The PDK used here is IHP SG13G2 with a modified .lib file: the timing, capacitance and power values were changed, while the .lef, .gds and wire RC files are unchanged. All results below are for the modified .lib, and differ from what the original PDK gives.

[config.mk]
export PLATFORM = ihp-sg13g2
export DESIGN_NAME = mlp_result_collector
export DESIGN_NICKNAME = d
export VERILOG_FILES = /design/src/rtl/mlp_pkg.sv /design/src/rtl/mlp_result_collector_argmax_tracker.sv /design/src/rtl/mlp_result_collector.sv
export SDC_FILE = /design/constraint.sdc
export NUM_CORES = 1
export LEC_CHECK = 0
export ABC_AREA = 1
export BUFFER_PORTS_ARGS = -buffer_cell sg13g2_buf_1
export CORE_UTILIZATION = 35
export CTS_BUF_LIST = sg13g2_buf_4 sg13g2_buf_8 sg13g2_buf_16
export CTS_CLUSTER_DIAMETER = 50
export DETAILED_ROUTE_END_ITERATION = 16
export LIB_FILES = /design/modified/sg13g2_stdcell_typ_1p20V_25C.lib
export SLEW_MARGIN = 10
export SYNTH_ARGS = -nofsm -noshare
export SYNTH_HDL_FRONTEND = slang
export SYNTH_SLANG_ARGS = --single-unit
[constraint.sdc]
create_clock -name clk -period 1.5 [get_ports clk]
set_clock_uncertainty 0.2 [all_clocks]
set_input_delay 0 -clock clk [delete_from_list [all_inputs] [get_ports clk]]
set_output_delay 0 -clock clk [all_outputs]
set_load 0.02 [all_outputs]
[src/rtl/mlp_pkg.sv]
// Shared constants and the FSM state type for the MLP result collector.
// Index width is fixed at 4 bits, so NUM_CLASS and NUM_IMG must stay within 1..15.
package mlp_pkg;

  localparam int SCORE_W_DEF   = 24;
  localparam int NUM_CLASS_DEF = 10;
  localparam int NUM_IMG_DEF   = 10;
  localparam int IDX_W         = 4;

  typedef enum logic [1:0] {
    IDLE    = 2'd0,
    COLLECT = 2'd1,
    EMIT    = 2'd2,
    DONE    = 2'd3
  } state_e;

endpackage

[src/rtl/mlp_result_collector_argmax_tracker.sv]
// Running signed arg-max over one image's stream of class scores.
// win_idx is the index including the score presented this cycle, so the caller can store the winner on the final beat.
module argmax_tracker
  import mlp_pkg::*;
#(
  parameter int SCORE_W = SCORE_W_DEF
) (
  input  logic                      clk,
  input  logic                      rst_n,
  input  logic                      clear,
  input  logic                      en,
  input  logic signed [SCORE_W-1:0] score,
  output logic signed [SCORE_W-1:0] max,
  output logic        [IDX_W-1:0]   idx,
  output logic        [IDX_W-1:0]   win_idx
);

  logic signed [SCORE_W-1:0] max_q, max_d;
  logic        [IDX_W-1:0]   idx_q, idx_d;
  logic        [IDX_W-1:0]   pos_q, pos_d;
  logic                      greater;

  always_ff @(posedge clk or negedge rst_n) begin
    if (!rst_n) begin
      max_q <= '0;
      idx_q <= '0;
      pos_q <= '0;
    end else begin
      max_q <= max_d;
      idx_q <= idx_d;
      pos_q <= pos_d;
    end
  end

  // Strictly-greater update only, so ties keep the lower class number.
  always_comb begin
    max_d   = max_q;
    idx_d   = idx_q;
    pos_d   = pos_q;
    greater = score > max_q;
    win_idx = clear ? IDX_W'(1) : (greater ? pos_q : idx_q);
    if (en) begin
      if (clear || greater) max_d = score;
      idx_d = win_idx;
      pos_d = clear ? IDX_W'(2) : pos_q + IDX_W'(1);
    end
  end

  assign max = max_q;
  assign idx = idx_q;

endmodule

[src/rtl/mlp_result_collector.sv]
// Collects NUM_CLASS scores per image, emits the arg-max class (1-based) and
// keeps a per-image result buffer for the whole batch.
module mlp_result_collector
  import mlp_pkg::*;
#(
  parameter int SCORE_W   = SCORE_W_DEF,
  parameter int NUM_CLASS = NUM_CLASS_DEF,
  parameter int NUM_IMG   = NUM_IMG_DEF
) (
  input  logic               clk,
  input  logic               rst_n,
  input  logic               start,
  input  logic               score_valid,
  output logic               score_ready,
  input  logic [SCORE_W-1:0] score_data,
  input  logic               score_last,
  output logic               cls_valid,
  input  logic               cls_ready,
  output logic [IDX_W-1:0]   cls_idx,
  input  logic [IDX_W-1:0]   rd_addr,
  output logic [IDX_W-1:0]   rd_data,
  output logic               done,
  output logic               err_len
);

  localparam logic [IDX_W-1:0] LAST_BEAT = IDX_W'(NUM_CLASS - 1);
  localparam logic [IDX_W-1:0] LAST_IMG  = IDX_W'(NUM_IMG - 1);

  state_e                    state_q, state_d;
  logic [IDX_W-1:0]          beat_q, beat_d;
  logic [IDX_W-1:0]          img_q, img_d;
  logic                      err_q, err_d;
  logic [IDX_W-1:0]          buf_q [NUM_IMG];

  logic                      accept;
  logic                      is_last_beat;
  logic                      start_ok;
  logic [IDX_W-1:0]          win_idx;
  logic [IDX_W-1:0]          trk_idx;
  logic signed [SCORE_W-1:0] max_unused;

  assign accept       = score_valid && score_ready;
  assign is_last_beat = (beat_q == LAST_BEAT);
  assign start_ok     = start && ((state_q == IDLE) || (state_q == DONE));

  argmax_tracker #(
    .SCORE_W (SCORE_W)
  ) u_argmax (
    .clk     (clk),
    .rst_n   (rst_n),
    .clear   (accept && (beat_q == '0)),
    .en      (accept),
    .score   ($signed(score_data)),
    .max     (max_unused),
    .idx     (trk_idx),
    .win_idx (win_idx)
  );

  always_ff @(posedge clk or negedge rst_n) begin
    if (!rst_n) state_q <= IDLE;
    else        state_q <= state_d;
  end

  always_comb begin
    state_d = state_q;
    case (state_q)
      IDLE:    if (start) state_d = COLLECT;
      COLLECT: if (accept && is_last_beat) state_d = EMIT;
      EMIT:    if (cls_ready) state_d = (img_q == LAST_IMG) ? DONE : COLLECT;
      DONE:    if (start) state_d = COLLECT;
      default: state_d = IDLE;
    endcase
  end

  always_comb begin
    score_ready = (state_q == COLLECT);
    cls_valid   = (state_q == EMIT);
    done        = (state_q == DONE);
  end

  // The tracker index only moves on accepted beats, so it is stable for the whole EMIT stay.
  assign cls_idx = trk_idx;
  assign err_len = err_q;

  always_ff @(posedge clk or negedge rst_n) begin
    if (!rst_n) begin
      beat_q <= '0;
      img_q  <= '0;
      err_q  <= 1'b0;
    end else begin
      beat_q <= beat_d;
      img_q  <= img_d;
      err_q  <= err_d;
    end
  end

  always_comb begin
    beat_d = beat_q;
    img_d  = img_q;
    err_d  = err_q;
    if (start_ok) begin
      beat_d = '0;
      img_d  = '0;
      err_d  = 1'b0;
    end
    if (accept) begin
      beat_d = is_last_beat ? '0 : beat_q + IDX_W'(1);
      if (score_last != is_last_beat) err_d = 1'b1;
    end
    if ((state_q == EMIT) && cls_ready && (img_q != LAST_IMG)) img_d = img_q + IDX_W'(1);
  end

  // Entries survive a new start and are only replaced as each image finishes.
  always_ff @(posedge clk or negedge rst_n) begin
    if (!rst_n) begin
      for (int i = 0; i < NUM_IMG; i++) buf_q[i] <= '0;
    end else if (accept && is_last_beat) begin
      buf_q[img_q] <= win_idx;
    end
  end

  assign rd_data = ({1'b0, rd_addr} < (IDX_W + 1)'(NUM_IMG)) ? buf_q[rd_addr] : '0;

endmodule

[ihp-sg13g2_excerpts/config.mk]
# Some lines of ihp-sg13g2/config.mk
# A value set with ?= is a default, which the design's own settings replace.
export DONT_USE_CELLS += \
sg13g2_lgcp_1 \
sg13g2_sighold \
sg13g2_slgcp_1 \
sg13g2_dfrbp_2
export IO_PLACER_V ?= Metal2
export IO_PLACER_H ?= Metal3
export MIN_ROUTING_LAYER    ?= Metal2
export MAX_ROUTING_LAYER    ?= Metal5
[ihp-sg13g2_excerpts/tech.lef]
# Some lines of ihp-sg13g2/lef/sg13g2_tech.lef
LAYER Metal1
  TYPE ROUTING ;
  DIRECTION HORIZONTAL ;
  PITCH 0.42 ;
  WIDTH 0.16 ;
END Metal1
LAYER Metal2
  TYPE ROUTING ;
  DIRECTION VERTICAL ;
  PITCH 0.48 ;
  WIDTH 0.20 ;
END Metal2
LAYER Metal3
  TYPE ROUTING ;
  DIRECTION HORIZONTAL ;
  PITCH 0.42 ;
  WIDTH 0.20 ;
END Metal3
LAYER Metal4
  TYPE ROUTING ;
  DIRECTION VERTICAL ;
  PITCH 0.48 ;
  WIDTH 0.20 ;
END Metal4
LAYER Metal5
  TYPE ROUTING ;
  DIRECTION HORIZONTAL ;
  PITCH 0.42 ;
  WIDTH 0.20 ;
END Metal5
# Some lines of ihp-sg13g2/lef/sg13g2_stdcell.lef
SITE CoreSite
  CLASS CORE ;
  SIZE 0.48 BY 3.78 ;
END CoreSite
[ihp-sg13g2_excerpts/setRC.tcl]
# Some lines of ihp-sg13g2/setRC.tcl
# kohm/um and pF/um, for estimates until the routed wires are extracted.
set_layer_rc -layer Metal2 -resistance 2.53519E-03 -capacitance 1.69121E-04
set_layer_rc -layer Metal3 -resistance 1.54329E-03 -capacitance 1.82832E-04
set_layer_rc -layer Metal4 -resistance 6.31424E-04 -capacitance 1.66454E-04
set_layer_rc -layer Metal5 -resistance 6.84051E-04 -capacitance 8.57431E-05
set_wire_rc -signal -resistance 2.07259E-03 -capacitance 1.73072E-04
set_wire_rc -clock -resistance 2.48603E-03 -capacitance 1.44812E-04
[ihp-sg13g2_excerpts/modified/cells.lib]
/* modified .lib: these are not the original PDK's values */
/* Excerpt of the modified library that the flow read. Cells: for some kinds of gate, the type with
   the most instances after synthesis of run 1. Some cells of the worst setup path after layout of
   run 1 are included. Delay tables are given for some arcs of that path, cut to the rows and
   columns near its slews and loads. Where several tables fit an arc's edges, the slowest sets its
   delay; tables that set no delay on this path are left out. The other tables are samples, cut to
   their first index points. Other cells, attributes and tables are omitted. */
/* /design/modified/sg13g2_stdcell_typ_1p20V_25C.lib (modified) */
library (sg13g2_stdcell_typ_1p20V_25C) {
  delay_model : table_lookup;
  capacitive_load_unit (1,pf);
  leakage_power_unit : "1pW";
  time_unit : "1ns";
  voltage_unit : "1V";
  nom_voltage : 1.2;
  power_lut_template (POWER_7x7ds1) {
    variable_1 : input_transition_time;
    variable_2 : total_output_net_capacitance;
  }
  lu_table_template (TIMING_DELAY_7x7ds1) {
    variable_1 : input_net_transition;
    variable_2 : total_output_net_capacitance;
  }
  power_lut_template (passive_POWER_7x1ds1) {
    variable_1 : input_transition_time;
  }
  cell (sg13g2_a21oi_1) {
    area : 9.072;
    cell_leakage_power : 50.3699;
    pin (Y) {
      direction : "output";
      function : "!((A1*A2)+B1)";
      timing () {
        related_pin : "A1";
        timing_sense : negative_unate;
        timing_type : combinational;
        cell_fall (TIMING_DELAY_7x7ds1) {
          index_1 ("0.0186, 0.0966");
          index_2 ("0.001, 0.0234");
          values ( \
            "0.0347487, 0.118164", \
            "0.0603967, 0.155133" \
          );
        }
      }
    }
    pin (A1) {
      direction : "input";
      capacitance : 0.00286322;
    }
    pin (A2) {
      direction : "input";
      capacitance : 0.00289702;
    }
    pin (B1) {
      direction : "input";
      capacitance : 0.00273438;
    }
  }
  cell (sg13g2_and3_1) {
    area : 12.7008;
    cell_leakage_power : 73.331;
    pin (X) {
      direction : "output";
      function : "(A*B*C)";
      timing () {
        related_pin : "A";
        timing_sense : positive_unate;
        timing_type : combinational;
        cell_rise (TIMING_DELAY_7x7ds1) {
          index_1 ("0.0186, 0.0966, 0.174");
          index_2 ("0.001, 0.0234, 0.039");
          values ( \
            "0.0674253, 0.124131, 0.157103", \
            "0.091275, 0.148363, 0.181552", \
            "0.108637, 0.166877, 0.200081" \
          );
        }
      }
    }
    pin (A) {
      direction : "input";
      capacitance : 0.00253572;
    }
    pin (B) {
      direction : "input";
      capacitance : 0.00251441;
    }
    pin (C) {
      direction : "input";
      capacitance : 0.00252248;
    }
  }
  cell (sg13g2_buf_1) {
    area : 7.2576;
    cell_leakage_power : 52.9522;
    pin (X) {
      direction : "output";
      function : "A";
    }
    pin (A) {
      direction : "input";
      capacitance : 0.00255763;
    }
  }
  cell (sg13g2_buf_4) {
    area : 14.5152;
    pin (X) {
      direction : "output";
      function : "A";
      timing () {
        related_pin : "A";
        timing_sense : positive_unate;
        timing_type : combinational;
        cell_fall (TIMING_DELAY_7x7ds1) {
          index_1 ("0.0186, 0.0966");
          index_2 ("0.001, 0.0936");
          values ( \
            "0.0611957, 0.124113", \
            "0.0978482, 0.161754" \
          );
        }
      }
    }
    pin (A) {
      direction : "input";
      capacitance : 0.00418343;
    }
  }
  cell (sg13g2_dfrbpq_1) {
    area : 48.9888;
    cell_leakage_power : 234.837;
    pin (Q) {
      direction : "output";
      function : "IQ";
      timing () {
        related_pin : "CLK";
        timing_sense : non_unate;
        timing_type : rising_edge;
        cell_rise (TIMING_DELAY_7x7ds1) {
          index_1 ("0.0186, 0.0966");
          index_2 ("0.001, 0.0234");
          values ( \
            "0.156312, 0.221556", \
            "0.193883, 0.259702" \
          );
        }
      }
    }
    pin (CLK) {
      direction : "input";
      capacitance : 0.00307434;
      internal_power () {
        rise_power (passive_POWER_7x1ds1) {
          index_1 ("0.0186, 0.0966");
          values ( \
            "0.0104945, 0.0101275" \
          );
        }
      }
    }
    pin (D) {
      direction : "input";
      capacitance : 0.00157578;
    }
    pin (RESET_B) {
      direction : "input";
      capacitance : 0.00564619;
    }
    ff (IQ,IQN) {
      clear : "RESET_B'";
      clocked_on : "CLK";
      next_state : "D";
    }
  }
  cell (sg13g2_inv_1) {
    area : 5.4432;
    cell_leakage_power : 34.6518;
    pin (Y) {
      direction : "output";
      function : "!(A)";
      internal_power () {
        related_pin : "A";
        rise_power (POWER_7x7ds1) {
          index_1 ("0.0186, 0.0966");
          index_2 ("0.001, 0.0234, 0.039");
          values ( \
            "0.00107804, 0.0013863, 0.00138206", \
            "0.00107772, 0.0012147, 0.00126913" \
          );
        }
      }
    }
    pin (A) {
      direction : "input";
      capacitance : 0.00252336;
    }
  }
  cell (sg13g2_inv_4) {
    area : 10.8864;
    pin (Y) {
      direction : "output";
      function : "!(A)";
      timing () {
        related_pin : "A";
        timing_sense : negative_unate;
        timing_type : combinational;
        cell_fall (TIMING_DELAY_7x7ds1) {
          index_1 ("0.0186, 0.0966");
          index_2 ("0.001, 0.0936, 0.156");
          values ( \
            "0.0126864, 0.0562492, 0.0834155", \
            "0.0249446, 0.0917881, 0.121341" \
          );
        }
      }
    }
    pin (A) {
      direction : "input";
      capacitance : 0.00987457;
    }
  }
  cell (sg13g2_nand2_1) {
    area : 7.2576;
    cell_leakage_power : 56.0595;
    pin (Y) {
      direction : "output";
      function : "!(A*B)";
    }
    pin (A) {
      direction : "input";
      capacitance : 0.00297251;
    }
    pin (B) {
      direction : "input";
      capacitance : 0.00306746;
    }
  }
  cell (sg13g2_nand2_2) {
    area : 10.8864;
    pin (Y) {
      direction : "output";
      function : "!(A*B)";
      timing () {
        related_pin : "A";
        timing_sense : negative_unate;
        timing_type : combinational;
        cell_fall (TIMING_DELAY_7x7ds1) {
          index_1 ("0.0186, 0.0966");
          index_2 ("0.001, 0.0468");
          values ( \
            "0.029147, 0.134911", \
            "0.0510974, 0.178379" \
          );
        }
      }
    }
    pin (A) {
      direction : "input";
      capacitance : 0.00575937;
    }
    pin (B) {
      direction : "input";
      capacitance : 0.00588452;
    }
  }
  cell (sg13g2_nor2_1) {
    area : 7.2576;
    cell_leakage_power : 39.8033;
    pin (Y) {
      direction : "output";
      function : "!(A+B)";
      timing () {
        related_pin : "A";
        timing_sense : negative_unate;
        timing_type : combinational;
        cell_rise (TIMING_DELAY_7x7ds1) {
          index_1 ("0.0186, 0.0966, 0.174");
          index_2 ("0.001, 0.0234, 0.039");
          values ( \
            "0.0264272, 0.108938, 0.165498", \
            "0.0413347, 0.128545, 0.185296", \
            "0.0494348, 0.145653, 0.203128" \
          );
        }
      }
      internal_power () {
        related_pin : "B";
        rise_power (POWER_7x7ds1) {
          index_1 ("0.0186, 0.0966, 0.174");
          index_2 ("0.001, 0.0234");
          values ( \
            "0.00240467, 0.00285444", \
            "0.00231487, 0.00258177", \
            "0.00248076, 0.00255796" \
          );
        }
      }
    }
    pin (A) {
      direction : "input";
      capacitance : 0.00316231;
    }
    pin (B) {
      direction : "input";
      capacitance : 0.00303582;
    }
  }
  cell (sg13g2_o21ai_1) {
    area : 9.072;
    cell_leakage_power : 58.2544;
    pin (Y) {
      direction : "output";
      function : "!((A1+A2)*B1)";
      timing () {
        related_pin : "B1";
        timing_sense : negative_unate;
        timing_type : combinational;
        when : "(!A1 * A2)";
        cell_rise (TIMING_DELAY_7x7ds1) {
          index_1 ("0.0186, 0.0966, 0.174");
          index_2 ("0.001, 0.0234");
          values ( \
            "0.0207069, 0.0820518", \
            "0.0394937, 0.116332", \
            "0.0493847, 0.144926" \
          );
        }
      }
    }
    pin (A1) {
      direction : "input";
      capacitance : 0.00394471;
    }
    pin (A2) {
      direction : "input";
      capacitance : 0.0039085;
    }
    pin (B1) {
      direction : "input";
      capacitance : 0.00375527;
    }
  }
  cell (sg13g2_xor2_1) {
    area : 14.5152;
    cell_leakage_power : 170.032;
    pin (X) {
      direction : "output";
      function : "(A^B)";
      timing () {
        related_pin : "A";
        timing_sense : non_unate;
        timing_type : combinational;
        cell_rise (TIMING_DELAY_7x7ds1) {
          index_1 ("0.0186, 0.0966, 0.174");
          index_2 ("0.001, 0.0234, 0.039");
          values ( \
            "0.0645988, 0.209734, 0.309136", \
            "0.0960736, 0.246144, 0.34587", \
            "0.115335, 0.276793, 0.377354" \
          );
        }
      }
    }
    pin (A) {
      direction : "input";
      capacitance : 0.00649216;
    }
    pin (B) {
      direction : "input";
      capacitance : 0.00580324;
    }
  }
}
The following results are with the modified .lib, not the original.
# [After elaboration in Yosys (flattened, before gate mapping)]
# Index checks and enable logic that the tools add are counted.
[totals] output_inout_bits=12 regBits=83 wordCells=75
[op_classes] addsub=3 bitwise=2 n_eq_ne=10 mux=22 n_reduce_logical=16 n_lt_le_gt_ge=5
[op_table] cell="$mux 4" count=11
[op_table] cell="$bwmux 40" count=1
[op_table] cell="$gt 24x24->1" count=1
[op_table] cell="$bmux 4 s4" count=1
[op_table] cell="$demux 4 s4" count=1
[op_table] cell="$add 4x1->4 const B" count=3
[op_table] cell="$ge 5x5->1 const B" count=2
[op_table] cell="$not 4->5" count=2
[op_table] cell="$eq 4x4->1 const B" count=2
[op_table] cell="$mux 2" count=4
[op_table] cell="$logic_and 1x1->1" count=7
[op_table] cell="$ne 2x1->1 const B" count=3
[op_table] cell="$pmux 2 s3" count=1
[op_table] cell="$lt 5x1->1 const B" count=1
[op_table] cell="$eq 2x2->1 const B" count=2
[op_table] cell="$logic_not 4->1" count=1
[op_table] cell="$lt 4x4->1 const B" count=1
[op_table] cell="$ne 4x4->1 const B" count=1
[op_table] cell="$reduce_bool 2->1" count=2
[op_table] cell="$mux 1" count=3
[op_table] cell="$reduce_and 3->1" count=1
[op_table] cell="$eq 2x1->1 const B" count=1
[op_table] cell="$logic_not 2->1" count=1
[op_table] cell="$logic_or 1x1->1" count=2
[op_table] cell="other kinds (3)" count=3

# [Logic depth before layout (Yosys ltp)]
# Gate-level depths: netlist of run 1.
[logic_depth] word_depth=6 ltp_mapped=22

# [Hierarchy]
# Synthesis of run 1 repeated with hierarchy kept, for this count alone.
[unflattened] cells_unflattened=666 area_unflattened_um2=9240.2
[modules_own_cells] module="mlp_result_collector" area_per_inst_um2=5330.6 seq_area_each_um2=2498.4 n_inst=1 cells_per_inst=381
[modules_own_cells] module="argmax_tracker" area_per_inst_um2=3909.6 seq_area_each_um2=1567.6 n_inst=1 cells_per_inst=285

# [Least setup slack after synthesis of run 1]
# No wires, ideal clock.
[synth_timing] kind="register to register" start="register state_q[0]" end="register u_argmax.max_q[23] (netlist: u_argmax.max[23])" setup_time_ps=115 slack_ps=208 required_ps=1185 arrival_time_ps=978 path_buffers=2 path_stages_with_launch=14 cell_sequence="dfrbpq_1 -> inv_4 -> nor2_2 -> nand2_2 -> nor2_2 -> nand4_1 -> inv_2 -> nor2_2 -> nor2_2 -> buf_8 -> inv_8 -> buf_16 -> nor2_1 -> nor2_1"
[synth_between] elab_chain_len=5
[synth_lines] element="from (decl)" line="mlp_result_collector.sv:29" source="state_e state_q, state_d;"
[synth_lines] element="from (signal assigned)" line="mlp_result_collector.sv:61" source="else state_q <= state_d;"
[synth_lines] element="$eq 2x1->1 *" line="mlp_result_collector.sv:76" source="score_ready = (state_q == COLLECT);"
[synth_lines] element="via score_ready" line="mlp_result_collector.sv:14" source="output logic score_ready,"
[synth_lines] element="$logic_and 1x1->1 *" line="mlp_result_collector.sv:42" source="assign accept = score_valid && score_ready;"
[synth_lines] element="$logic_and 1x1->1" line="mlp_result_collector.sv:51" source=".clear (accept && (beat_q == '0)),"
[synth_lines] element="$logic_or 1x1->1" line="mlp_result_collector_argmax_tracker.sv:43" source="if (clear || greater) max_d = score;"
[synth_lines] element="$reduce_and 2->1 (no source line) *"
[synth_lines] element="to (signal assigned)" line="mlp_result_collector_argmax_tracker.sv:29" source="max_q <= max_d;"
[synth_lines] element="to (decl)" line="mlp_result_collector_argmax_tracker.sv:18" source="logic signed [SCORE_W-1:0] max_q, max_d;"
# The timed path passes the listed nets; every way through them passes the cells marked *.
# A chain may end at the register's enable or synchronous reset.

# [Worst setup path in the final report of run 1]
[layout_timing] start="register state_q[0]" end="register err_q (netlist: err_len)"
[layout_between] elab_chain_len=6 elab_cells_between_ends=9 cone_classes="eq/ne (2); mux (3); reduce/logical (4)"
[layout_lines] element="$eq 2x2->1 or $logic_not 2->1 (tied branches)" line="mlp_result_collector.sv:44" source="assign start_ok = start && ((state_q == IDLE) || (state_q == DONE));"
[layout_lines] element="$logic_or 1x1->1" line="mlp_result_collector.sv:44"
[layout_lines] element="$logic_and 1x1->1" line="mlp_result_collector.sv:44"
[layout_lines] element="$mux 1" line="mlp_result_collector.sv:101" source="if (start_ok) begin"
[layout_lines] element="$mux 1" line="mlp_result_collector.sv:108" source="if (score_last != is_last_beat) err_d = 1'b1;"
[layout_lines] element="$mux 1 *" line="mlp_result_collector.sv:106" source="if (accept) begin"
[layout_lines] element="via err_d" line="mlp_result_collector.sv:32" source="logic err_q, err_d;"
[layout_lines] element="to (signal assigned)" line="mlp_result_collector.sv:93" source="err_q <= err_d;"
[layout_lines] element="to (decl)" line="mlp_result_collector.sv:32"
# Marked as above.

# [Use of the excerpt's cells after synthesis of run 1]
[synth_cells_by_type] cell_type="nor2_1" count=216 area_um2=1567.6
[synth_cells_by_type] cell_type="inv_1" count=109 area_um2=593.3
[synth_cells_by_type] cell_type="dfrbpq_1" count=83 area_um2=4066.1
[synth_cells_by_type] cell_type="a21oi_1" count=24 area_um2=217.7
[synth_cells_by_type] cell_type="nand2_1" count=12 area_um2=87.1
[synth_cells_by_type] cell_type="buf_1" count=7 area_um2=50.8
[synth_cells_by_type] cell_type="buf_4" count=4 area_um2=58.1
[synth_cells_by_type] cell_type="o21ai_1" count=4 area_um2=36.3
[synth_cells_by_type] cell_type="and3_1" count=3 area_um2=38.1
[synth_cells_by_type] cell_type="xor2_1" count=2 area_um2=29.0
[synth_cells_by_type] cell_type="inv_4" count=2 area_um2=21.8
[synth_cells_by_type] cell_type="nand2_2" count=2 area_um2=21.8
[synth_cells_by_type] cell_type="types not in the excerpt (19)" count=218 area_um2=2215.0
[synth_cells_by_type] cell_type="all cells" count=686 area_um2=9002.7

# [Slew, load and delay along the final worst setup path of run 1]
# Loads are pin plus wire capacitance. Wire resistance can move a delay away from a plain table lookup.
[layout_path_start] kind="register to register" launch_clk_at_ns=0.3073
[layout_path_arcs] cell_type="dfrbpq_1" arc="CLK to Q" edges="rise to rise" input_wire_delay_ns=0.0000 input_transition_ns=0.0288 fanout=3 output_load_pF=0.0211 cell_delay_ns=0.2196 t_out_ns=0.5269
[layout_path_arcs] cell_type="inv_4" arc="A to Y" edges="rise to fall" input_wire_delay_ns=0.0005 input_transition_ns=0.0930 fanout=2 output_load_pF=0.0105 cell_delay_ns=0.0311 t_out_ns=0.5585
[layout_path_arcs] cell_type="nor2_2" arc="B to Y" edges="fall to rise" input_wire_delay_ns=0.0001 input_transition_ns=0.0204 fanout=5 output_load_pF=0.0242 cell_delay_ns=0.0644 t_out_ns=0.6230
[layout_path_arcs] cell_type="nand2_2" arc="A to Y" edges="rise to fall" input_wire_delay_ns=0.0003 input_transition_ns=0.0722 fanout=3 output_load_pF=0.0244 cell_delay_ns=0.1056 t_out_ns=0.7289
[layout_path_arcs] cell_type="buf_4" arc="A to X" edges="fall to fall" input_wire_delay_ns=0.0004 input_transition_ns=0.0935 fanout=7 output_load_pF=0.0374 cell_delay_ns=0.1212 t_out_ns=0.8504
[layout_path_arcs] cell_type="nor2_1" arc="A to Y" edges="fall to rise" input_wire_delay_ns=0.0000 input_transition_ns=0.0427 fanout=3 output_load_pF=0.0135 cell_delay_ns=0.0779 t_out_ns=0.9284
[layout_path_arcs] cell_type="a21oi_1" arc="A1 to Y" edges="rise to fall" input_wire_delay_ns=0.0002 input_transition_ns=0.0805 fanout=1 output_load_pF=0.0043 cell_delay_ns=0.0688 t_out_ns=0.9974
[layout_path_arcs] cell_type="o21ai_1" arc="B1 to Y" edges="fall to rise" input_wire_delay_ns=0.0000 input_transition_ns=0.0480 fanout=1 output_load_pF=0.0042 cell_delay_ns=0.0374 t_out_ns=1.0348
[layout_path_arcs] cell_type="dlygate4sd3_1" arc="A to X" edges="rise to rise" input_wire_delay_ns=0.0000 input_transition_ns=0.0639 fanout=1 output_load_pF=0.0048 cell_delay_ns=0.3743 t_out_ns=1.4092
[layout_capture] arrival_time_ns=1.4092 required_ns=1.4894 slack_ns=0.0801

The following results are with the modified .lib, not the original.
==> run metrics, run 1 <==
global-route wire length before repair 26,600 um; Root Buffer Master buf_8; max_cap viols 0; count of input and output buffers 45; worst path arrival time 1410 ps; worst reg-to-reg path cell count 8; most frequent cells in the layout nor2_1 (213), inv_1 (121), nor2b_1 (114), dfrbpq_1 (82), buf_1 (68); Worst Path Required 1490 ps; PD cells 700 nW/um^2; area delta synth->final 21.5%; Worst setup EP type flip-flop; FF-to-FF End err_len$_DFF_PN0_; DR WL/cell 19.8 um; maximum vdd ir drop 14,400 uV; total number of vias 4,330; clock latency on the worst-skew pair 310 ps; Longest Clk Path Bufs 2; fin nets 843; CP Capture Point err_len$_DFF_PN0_; Tightest Hold Check Type in -> reg; Final Wtd Congestion 0.482; Synth Area per Inst 13.1 sq um; largest net degree at the start of global routing 17; CTS Buf Count 17; vias in the first global route 4,498; slew margin rel. 0.899; remaining global-route overflow 0; row cnt 42; crit start category flip-flop; status finished, violations left; Die W 195 um; drt drc 0; # fillers 1,594; Max Transition Viols Final 0; Synth cell types 31; DRT Pass-1 Iters 4; Total Wirelength 16,300 um; max-fanout violation count 1; Leakage 452 nW; failing checks max-fanout violations; Initial Util 0.355; Core Region 25,400 sq um; # diodes 0; Worst Tran Pin Value 253 ps; Die Height 195 um; DR iter-0 viols 163; Min Hold Slack 11.5 ps; Worst-path clk slew 30 ps; Hold Vio Cnt, Final 0; DP HPWL 12,200 um; DRT antenna net count 0; worst-path fanout max 7; H-tree depth 4; R2R Setup Slk 80 ps; CTS Sinks 83; Cell Area, Synth 9000 sq um; post-synthesis sequential area ratio 0.452; final worst path period need 1420 ps; gr usage total 0.0591; total power 0.00765 W; Tcrit/Tclk final 0.947; worst r2r src state_q[0]$_DFFE_PN0P_; Die Area 38,200 sq um; io pins 46; setup TNS 0 ps; Fmax 704 MHz; layout cell share with drive strength beyond 1 0.0902; TAP cells 0; Via density 5.28; worst setup path startpoint state_q[0]$_DFFE_PN0P_; commonest non-fill, non-tap cell in the layout nor2_1; CTS tree done; Setup Viol. Count Final 0; initial antenna violation count 0; register bit total from synthesis 83; Setup CP Type reg -> reg; Post-Synthesis Cells 686; warnings from Yosys 1; syn nets 720
==> state kept, by name (all words and copies together), names as in the netlist <==
signal and cells:
u_argmax.max 24, err_len 1, u_argmax.pos_q 4, state_q 2
img_q 4, beat_q 4, u_argmax.idx 4, buf_q 40
==> worst max-delay path, cell delays in order, from the launching register on <==
cell           delay, ps
dfrbpq_1             220
inv_4                 30
nor2_2                60
nand2_2              110
buf_4                120
nor2_1                80
a21oi_1               70
o21ai_1               40
dlygate4sd3_1        370
==> cells by family after synthesis <==
kind of cell    count (synthesis)  share of synthesized area
simple gates                  427                      0.395
compound gates                 40                     0.0437
xor+xnor                        3                    0.00484
flops                          83                      0.452
buf+inv                       133                      0.105
==> cell type report <==
type	instances	area, sq um	share of cell area
multi-input combinational	470	4040	0.369
inverter	116	664	0.0607
clock buffer	17	749	0.0685
sequential	83	4070	0.372
clock inverter	13	70.8	0.00647
timing repair buffer	121	1350	0.123
==> where the power goes <==
group / switching, W / internal (W) / total [W]
clock: 0.000788 / 0.00104 / 0.00183
combinational: 0.00123 / 0.000886 / 0.00212
sequential: 0.000230 / 0.00347 / 0.00370
==> cell usage after synthesis, drive strengths merged <==
cell type  number  area share
xnor2           1      0.0016
a221oi          1      0.0016
inv           116       0.074
nand2b          1      0.0010
nand4           1      0.0012
nand2          14       0.012
dfrbpq         83        0.45
a21oi          25       0.026
and3            3      0.0042
xor2            2      0.0032
nor3           61       0.066
nor4            5      0.0073
nor2          226        0.19
a21o            1      0.0014
a22oi           9       0.011
nand3           1      0.0010
nor2b         115        0.12
o21ai           4      0.0040
buf            17       0.031
==> how the worst min path moves through the flow <==
stage	from	end	slack, ps	depth (start not counted)
after CTS	score_data[2]	u_argmax.max[2]$_DFFE_PN0P_	3	4
after global placement	score_last	err_len$_DFF_PN0_	-50	2
after global routing	score_data[10]	u_argmax.max[10]$_DFFE_PN0P_	9	4
after floorplan	score_last	err_len$_DFF_PN0_	-130	1
final	score_data[18]	u_argmax.max[18]$_DFFE_PN0P_	10	4
after detailed placement	score_data[18]	u_argmax.max[18]$_DFFE_PN0P_	-40	3
==> per-stage QoR <==
| stage | cell area, sq um | setup slack [ps] | instances | util |
|---|---|---|---|---|
| after global placement | 9410 | 82.8 | 753 | 0.371 |
| after detailed placement | 9410 | 65.2 | 753 | 0.371 |
| after CTS | 10800 | 24.3 | 816 | 0.424 |
| after floorplan | 9000 | 208 | 686 | - |
| final | 10900 | 80.1 | 820 | 0.431 |
| after global routing | 10900 | -27.0 | 820 | 0.431 |
==> layer usage <==
| layer | wire (um) | track usage | vias up |
|---|---|---|---|
| Metal5 | 0 | 0 | - |
| Metal4 | 91 | 0 | 0 |
| Metal3 | 7070 | 0.0935 | 25 |
| Metal2 | 9090 | 0.149 | 1894 |
| Metal1 | - | - | 2411 |
==> repair_timing <==
action / in CTS / in global routing
setup buffers: 0 / 4
endpoints found under the hold margin: 91 / 0
endpoints found under the setup margin: 0 / 64
hold buffers: 33 / 0
gates resized for setup: 0 / 28
(Power assumes the default switching activity.)
==> run 2: changes to the inputs <==
Settings changed: RECOVER_POWER from default to 25.
The following results are with the modified .lib, not the original.
==> run 2 against run 1 <==
Against the previous run:
- the flow still finishes with violations (max-fanout violations)
- power hardly changed
- hold slack improved by 1.2 ps
- final cell count unchanged
- non-clock buffer count unchanged
- via count shrank 0.30%
==> run metrics, run 2 (synthesis gave the netlist of run 1 again) <==
status finished, violations left; failing checks max-fanout violations; gr usage total 0.0591 (unchanged); DR iter-0 viols 152 (-6.7%); commonest non-fill, non-tap cell in the layout nor2_1; Worst setup EP type flip-flop; H-tree depth 4 (unchanged); TAP cells 0 (unchanged); share of power burned in combinational logic 0.277 (about the same); row cnt 42 (unchanged); global-route wire length before repair 26,600 um (unchanged); PD cells 701 nW/um^2 (+0.18%); max_cap viols 0 (unchanged); R2R Setup Slk 80 ps (about the same); remaining global-route overflow 0 (unchanged); max-fanout violation count 1 (unchanged); Sequential Power Share 0.484 (about the same); Max Transition Viols Final 0 (unchanged); CTS Sinks 83 (unchanged); total power 0.00764 W (about the same); Largest register FFs 40 (unchanged); Final Core Density 0.430 (-0.00114); crit path cell chain inv_4, nor2_2, nand2_2, buf_4, nor2_1, a21oi_1, o21ai_1, dlygate4sd3_1; Longest Clk Path Bufs 2 (unchanged); Total Wirelength 16,200 um (about the same); DP Cell Count 753 (unchanged); Die W 195 um (unchanged); # diodes 0 (unchanged); Core Region 25,400 sq um (unchanged); Cells on Worst Hold Path 4 (unchanged); Hold Vio Cnt, Final 0 (unchanged); slowest CP cell dlygate4sd3_1; area delta synth->final 21.1%; Tcrit/Tclk final 0.947 (about the same); worst reg-to-reg path cell count 8 (unchanged); fin nets 843 (unchanged); Worst Path Required 1490 ps (about the same); worst-path fanout max 7 (unchanged); Layout Cells excl Fill 820 (unchanged); Clk pwr share 0.239 (about the same); maximum vdd ir drop 14,400 uV (+0.19%); DRT Pass-1 Iters 4 (unchanged); layout cell share with drive strength beyond 1 0.0841 (-0.00610); Leakage 453 nW (about the same); most frequent cells in the layout nor2_1 (213), inv_1 (121), nor2b_1 (114), dfrbpq_1 (82), buf_1 (73); Worst Tran Pin Value 249 ps (-3.43 ps); DP HPWL 12,200 um (unchanged); largest net degree at the start of global routing 17 (unchanged); initial antenna violation count 0 (unchanged); Final Wtd Congestion 0.482 (unchanged); total number of vias 4,317 (-0.30%); Setup Viol. Count Final 0 (unchanged); Switch Pwr 0.00225 W (-0.15%); Internal 0.00540 W (about the same); WP depth 8 (unchanged); Root Buffer Master buf_8; final worst path period need 1420 ps (+0.744 ps); Worst-path clk slew 30 ps (about the same); drt drc 0 (unchanged); delay of the slowest critical-path stage 370 ps (about the same); CTS tree done; Reg with most FFs buf_q; Setup CP Type reg -> reg; WP buf/inv 3 (unchanged); Fmax 704 MHz (about the same); Tightest Hold Check Type in -> reg; slew margin rel. 0.901 (+0.00137); count of input and output buffers 45 (unchanged); io pins 46 (unchanged); worst path arrival time 1410 ps (about the same); Die Height 195 um (unchanged); Die Area 38,200 sq um (unchanged); # fillers 1,597 (+0.19%); Top delay family on crit path buffers and inverters; vias in the first global route 4,498 (unchanged); DR WL/cell 19.8 um (about the same); setup TNS 0 ps (unchanged); crit start category flip-flop; DRT antenna net count 0 (unchanged); Net Sw Frac 0.294 (about the same); Initial Util 0.355 (unchanged); Via density 5.26 (-0.30%); CTS Buf Count 17 (unchanged); clock latency on the worst-skew pair 310 ps (about the same)
## run 2: cell types whose count changed in the layout (fill, tap and decap cells not counted)
cell   delta
buf_8     -1
buf_2     -3
buf_1     +5
buf_4     -1
## run 2: power groups by stage
stage	Sequential, W	Combinational, W	Clock (W)
finish	0.00370	0.00212	0.00183
global route	0.00375	0.00239	0.00195
CTS	0.00370	0.00201	0.00186
detailed placement	0.00373	0.00194	0
global placement	0.00372	0.00192	0
floorplan	0.00369	0.00147	0
## run 2: per-layer routing
metal   global-route usage  up-vias  wire length [um]  share of wire
Metal5                   0        -                 0              0
Metal4                   0        0               158         0.0097
Metal3              0.0935       29              7050           0.43
Metal2               0.149     1876              9040           0.56
Metal1                   -     2412                 -              -
## run 2: timing repair
action | CTS | global route
endpoints found under the hold margin | 91 | 0
hold buffers | 33 | 0
setup buffers | 0 | 4
resized for setup | 0 | 28
endpoints found under the setup margin | 0 | 64
## run 2: final timing paths
| kind | to | from |
|---|---|---|
| hold / removal | u_argmax.max[18]$_DFFE_PN0P_ | score_data[18] |
| setup reg to reg | err_len$_DFF_PN0_ | state_q[0]$_DFFE_PN0P_ |
| setup / recovery | err_len$_DFF_PN0_ | state_q[0]$_DFFE_PN0P_ |
| max in group asynchronous | buf_q[36]$_DFFE_PN0P_ | rst_n |
| min in group asynchronous | buf_q[18]$_DFFE_PN0P_ | rst_n |
| hold reg to reg | buf_q[28]$_DFFE_PN0P_ | buf_q[28]$_DFFE_PN0P_ |
## run 2: worst reg2reg max path, stage by stage, from the launching register on
cell and delay [ps]:
dfrbpq_1 220, inv_4 30, nor2_2 60, nand2_2 110, buf_4 120, nor2_1 80, a21oi_1 70, o21ai_1 40
dlygate4sd3_1 370
## run 2: area by class of cell
cell class / count / area (sq um) / share of cell area
multi-input cells: 470 / 4040 / 0.370
flip-flops and latches: 83 / 4070 / 0.373
repair buffers: 121 / 1320 / 0.121
inverters: 116 / 664 / 0.0609
clock buffers: 17 / 749 / 0.0687
clock inverters: 13 / 70.8 / 0.00649
## run 2: metrics by stage
stage / instance area, sq um / hold slack (ps) / worst slack [ps]
floorplan: 9000 / -128 / 208
global placement: 9410 / -53.5 / 82.8
detailed placement: 9410 / -43.3 / 65.2
CTS: 10800 / 2.82 / 24.3
global route: 10900 / 9.26 / -27.0
finish: 10900 / 12.7 / 79.4
==> run 3: changes to the inputs <==
Settings changed: SYNTH_HIERARCHICAL from default to 1.
The following results are with the modified .lib, not the original.
==> run 3 against run 2 <==
Against the previous run:
- the run still ends with max-fanout violations unresolved
- synthesized cell count shrank 2.9%
- hold slack gained 13 ps
- fmax shrank 2.0%
- synthesized area grew 2.6%
- final cell count shrank 0.37%
- setup slack lost 29 ps
- clock-buffer cell count is the same
- critical path depth grew 13
- register-to-register slack lost 30 ps
- largest power group unchanged
==> run metrics, run 3 <==
status finished, violations left; failing checks max-fanout violations; fin nets 840 (-0.36%); Tightest Hold Check Type in -> reg; Initial Util 0.360 (+0.00504); total number of vias 4,475 (+3.7%); Synth Area per Inst 13.9 sq um (+5.7%); dominant cell type by area after synthesis dfrbpq_1; Worst Tran Pin Value 263 ps (+13.2 ps); maximum vdd ir drop 11,900 uV (-18%); drt drc 0 (unchanged); commonest cells in the netlist nor2_1 (193), inv_1 (91), dfrbpq_1 (83); Total Wirelength 17,400 um (+6.9%); H-tree depth 4 (unchanged); CTS tree done; io pins 46 (unchanged); total power 0.00866 W (+13%); Die Height 197 um (+1.1%); Via density 5.48 (+4.0%); Synth top area share 0.440 (-0.0116); fin area 11,400 sq um (+4.3%); Longest Clk Path Bufs 2 (unchanged); remaining global-route overflow 0 (unchanged); Cell Area, Synth 9240 sq um (+2.6%); Synth cell types 27 (-13%); TAP cells 0 (unchanged); top-count cell post-synth nor2_1; most frequent cells in the layout nor2_1 (190), inv_1 (101), buf_1 (89), nor2_2 (71), dfrbpq_1 (70); placed cell area 9640 sq um (+2.5%); CTS Buf Count 17 (unchanged); vias in the first global route 4,675 (+3.9%); Leakage 452 nW (-0.19%); Die W 197 um (+1.1%); area delta synth->final 23.1%; PD cells 761 nW/um^2 (+8.6%); gr usage total 0.0617 (+0.00257); row cnt 42 (unchanged); Worst Path Required 1490 ps (about the same); DRT Metal2 WL 9560 um (+5.7%); Largest register FFs 40 (unchanged); crit start category flip-flop; slew margin rel. 0.895 (-0.00528); largest net degree at the start of global routing 17 (unchanged); layout cell share with drive strength beyond 1 0.201 (+0.117); Tcrit/Tclk final 0.967 (+0.0196); top cells by area, synth dfrbpq_1 (44%), nor2_1 (15%), nor2_2 (8.0%); initial antenna violation count 0 (unchanged); count of input and output buffers 45 (unchanged); Core Region 25,700 sq um (+1.2%); routed wl Metal4 158 um (unchanged); warnings from Yosys 4 (+3); DR iter-0 viols 156 (+2.6%); Final Wtd Congestion 0.491 (+1.9%); Setup CP Type reg -> reg; max_cap viols 0 (unchanged); Post-Synthesis Cells 666 (-2.9%); DR WL/cell 21.3 um (+7.3%); syn nets 700 (-2.8%); Fmax 690 MHz (-2.0%); Max Transition Viols Final 0 (unchanged); Worst setup EP type flip-flop; post-synthesis sequential area ratio 0.440 (-0.0116); worst path arrival time 1440 ps (+30 ps); max-fanout violation count 1 (unchanged); register bit total from synthesis 83 (unchanged); # diodes 0 (unchanged); Reg with most FFs buf_q; Hold Vio Cnt, Final 0 (unchanged); final worst path period need 1450 ps (+29.5 ps); setup TNS 0 ps (unchanged); Worst-path clk slew 30 ps (about the same); global-route wire length before repair 28,100 um (+5.7%); worst-path fanout max 5 (-2); Die Area 39,000 sq um (+2.2%); DP HPWL 12,900 um (+5.5%); DRT antenna net count 0 (unchanged); Synth Flop Type dfrbpq_1; Metal3 WL 7650 um (+8.6%); clock latency on the worst-skew pair 310 ps (about the same); CTS Sinks 83 (unchanged); commonest non-fill, non-tap cell in the layout nor2_1; Root Buffer Master buf_8; Setup Viol. Count Final 0 (unchanged); DRT Pass-1 Iters 4 (unchanged)
[run 3: critical path: stages, from the launching register on]
cell and delay (ps):
dfrbpq_2 190, inv_1 30, nor2_2 40, inv_1 30, a21oi_1 50, nor2b_1 70, nor2b_1 20, nor2b_1 40
nor2b_1 20, nor2b_1 50, nor2b_1 30, nor2b_1 40, nor2b_2 20, nor2b_2 60, nor2_2 40, nor2_2 40
nor2_1 30, nor2_2 40, inv_2 40, buf_8 80, nor4_1 120, nor2_1 40
[run 3: path summary, 6_finish.rpt]
kind                       slack [ps]                        start                           end  depth (start not counted)
hold / removal                     30               score_data[19]  u_argmax/max[19]$_DFFE_PN0P_                          4
setup / recovery                   50  u_argmax/max[3]$_DFFE_PN0P_         buf_q[24]$_DFFE_PN0P_                         21
hold reg to reg                    70        buf_q[21]$_DFFE_PN0P_         buf_q[21]$_DFFE_PN0P_                          2
min in group asynchronous          80                        rst_n  u_argmax/max[17]$_DFFE_PN0P_                          2
max in group asynchronous         450                        rst_n   u_argmax/idx[0]$_DFFE_PN0P_                          4
setup reg to reg                   50  u_argmax/max[3]$_DFFE_PN0P_         buf_q[24]$_DFFE_PN0P_                         21
[run 3: final cells by class]
cell class / count / area [sq um]
inverter: 98 / 570
sequential: 83 / 4090
clock inverter: 13 / 70.8
timing repair buffer: 143 / 1510
multi-input combinational: 463 / 4380
fill: 1588 / 14300
clock buffer: 17 / 749
[run 3: cell families after synthesis]
group | count (synthesis) | share of synthesized area
XOR/XNOR | 5 | 0.00785
AND/OR/NAND/NOR | 419 | 0.410
buffers and inverters | 120 | 0.100
flip-flops | 83 | 0.440
AO/OA/AOI/OAI | 39 | 0.0418
[run 3: power by group]
part           total, W  switching (W)  internal (W)
registers       0.00397       0.000318       0.00366
logic           0.00284        0.00162       0.00122
clock network   0.00185       0.000805       0.00104
[run 3: layer usage]
layer / share of wire / GRT usage / vias up
Metal2: 0.55 / 0.152 / 1981
Metal3: 0.44 / 0.101 / 33
Metal1: - / - / 2461
Metal5: 0 / 0 / -
Metal4: 0.0091 / 0 / 0
[run 3: what timing repair did]
item,in CTS,in global routing
setup buffers,0,10
hold buffers,36,0
cloned,0,0
gates resized for setup,1,44
pin swaps,0,5
endpoints found under the setup margin,1,64
endpoints found under the hold margin,79,0
[run 3: metrics by stage]
step                hold slack (ps)  worst slack [ps]  cells   util
finish                         26.2              49.9    817  0.443
CTS                            1.10              10.8    807  0.430
detailed placement            -47.8              8.95    741  0.375
floorplan                      -128               164    666      -
global placement              -47.2              32.1    741  0.375
global route                   12.2             -51.8    817  0.443
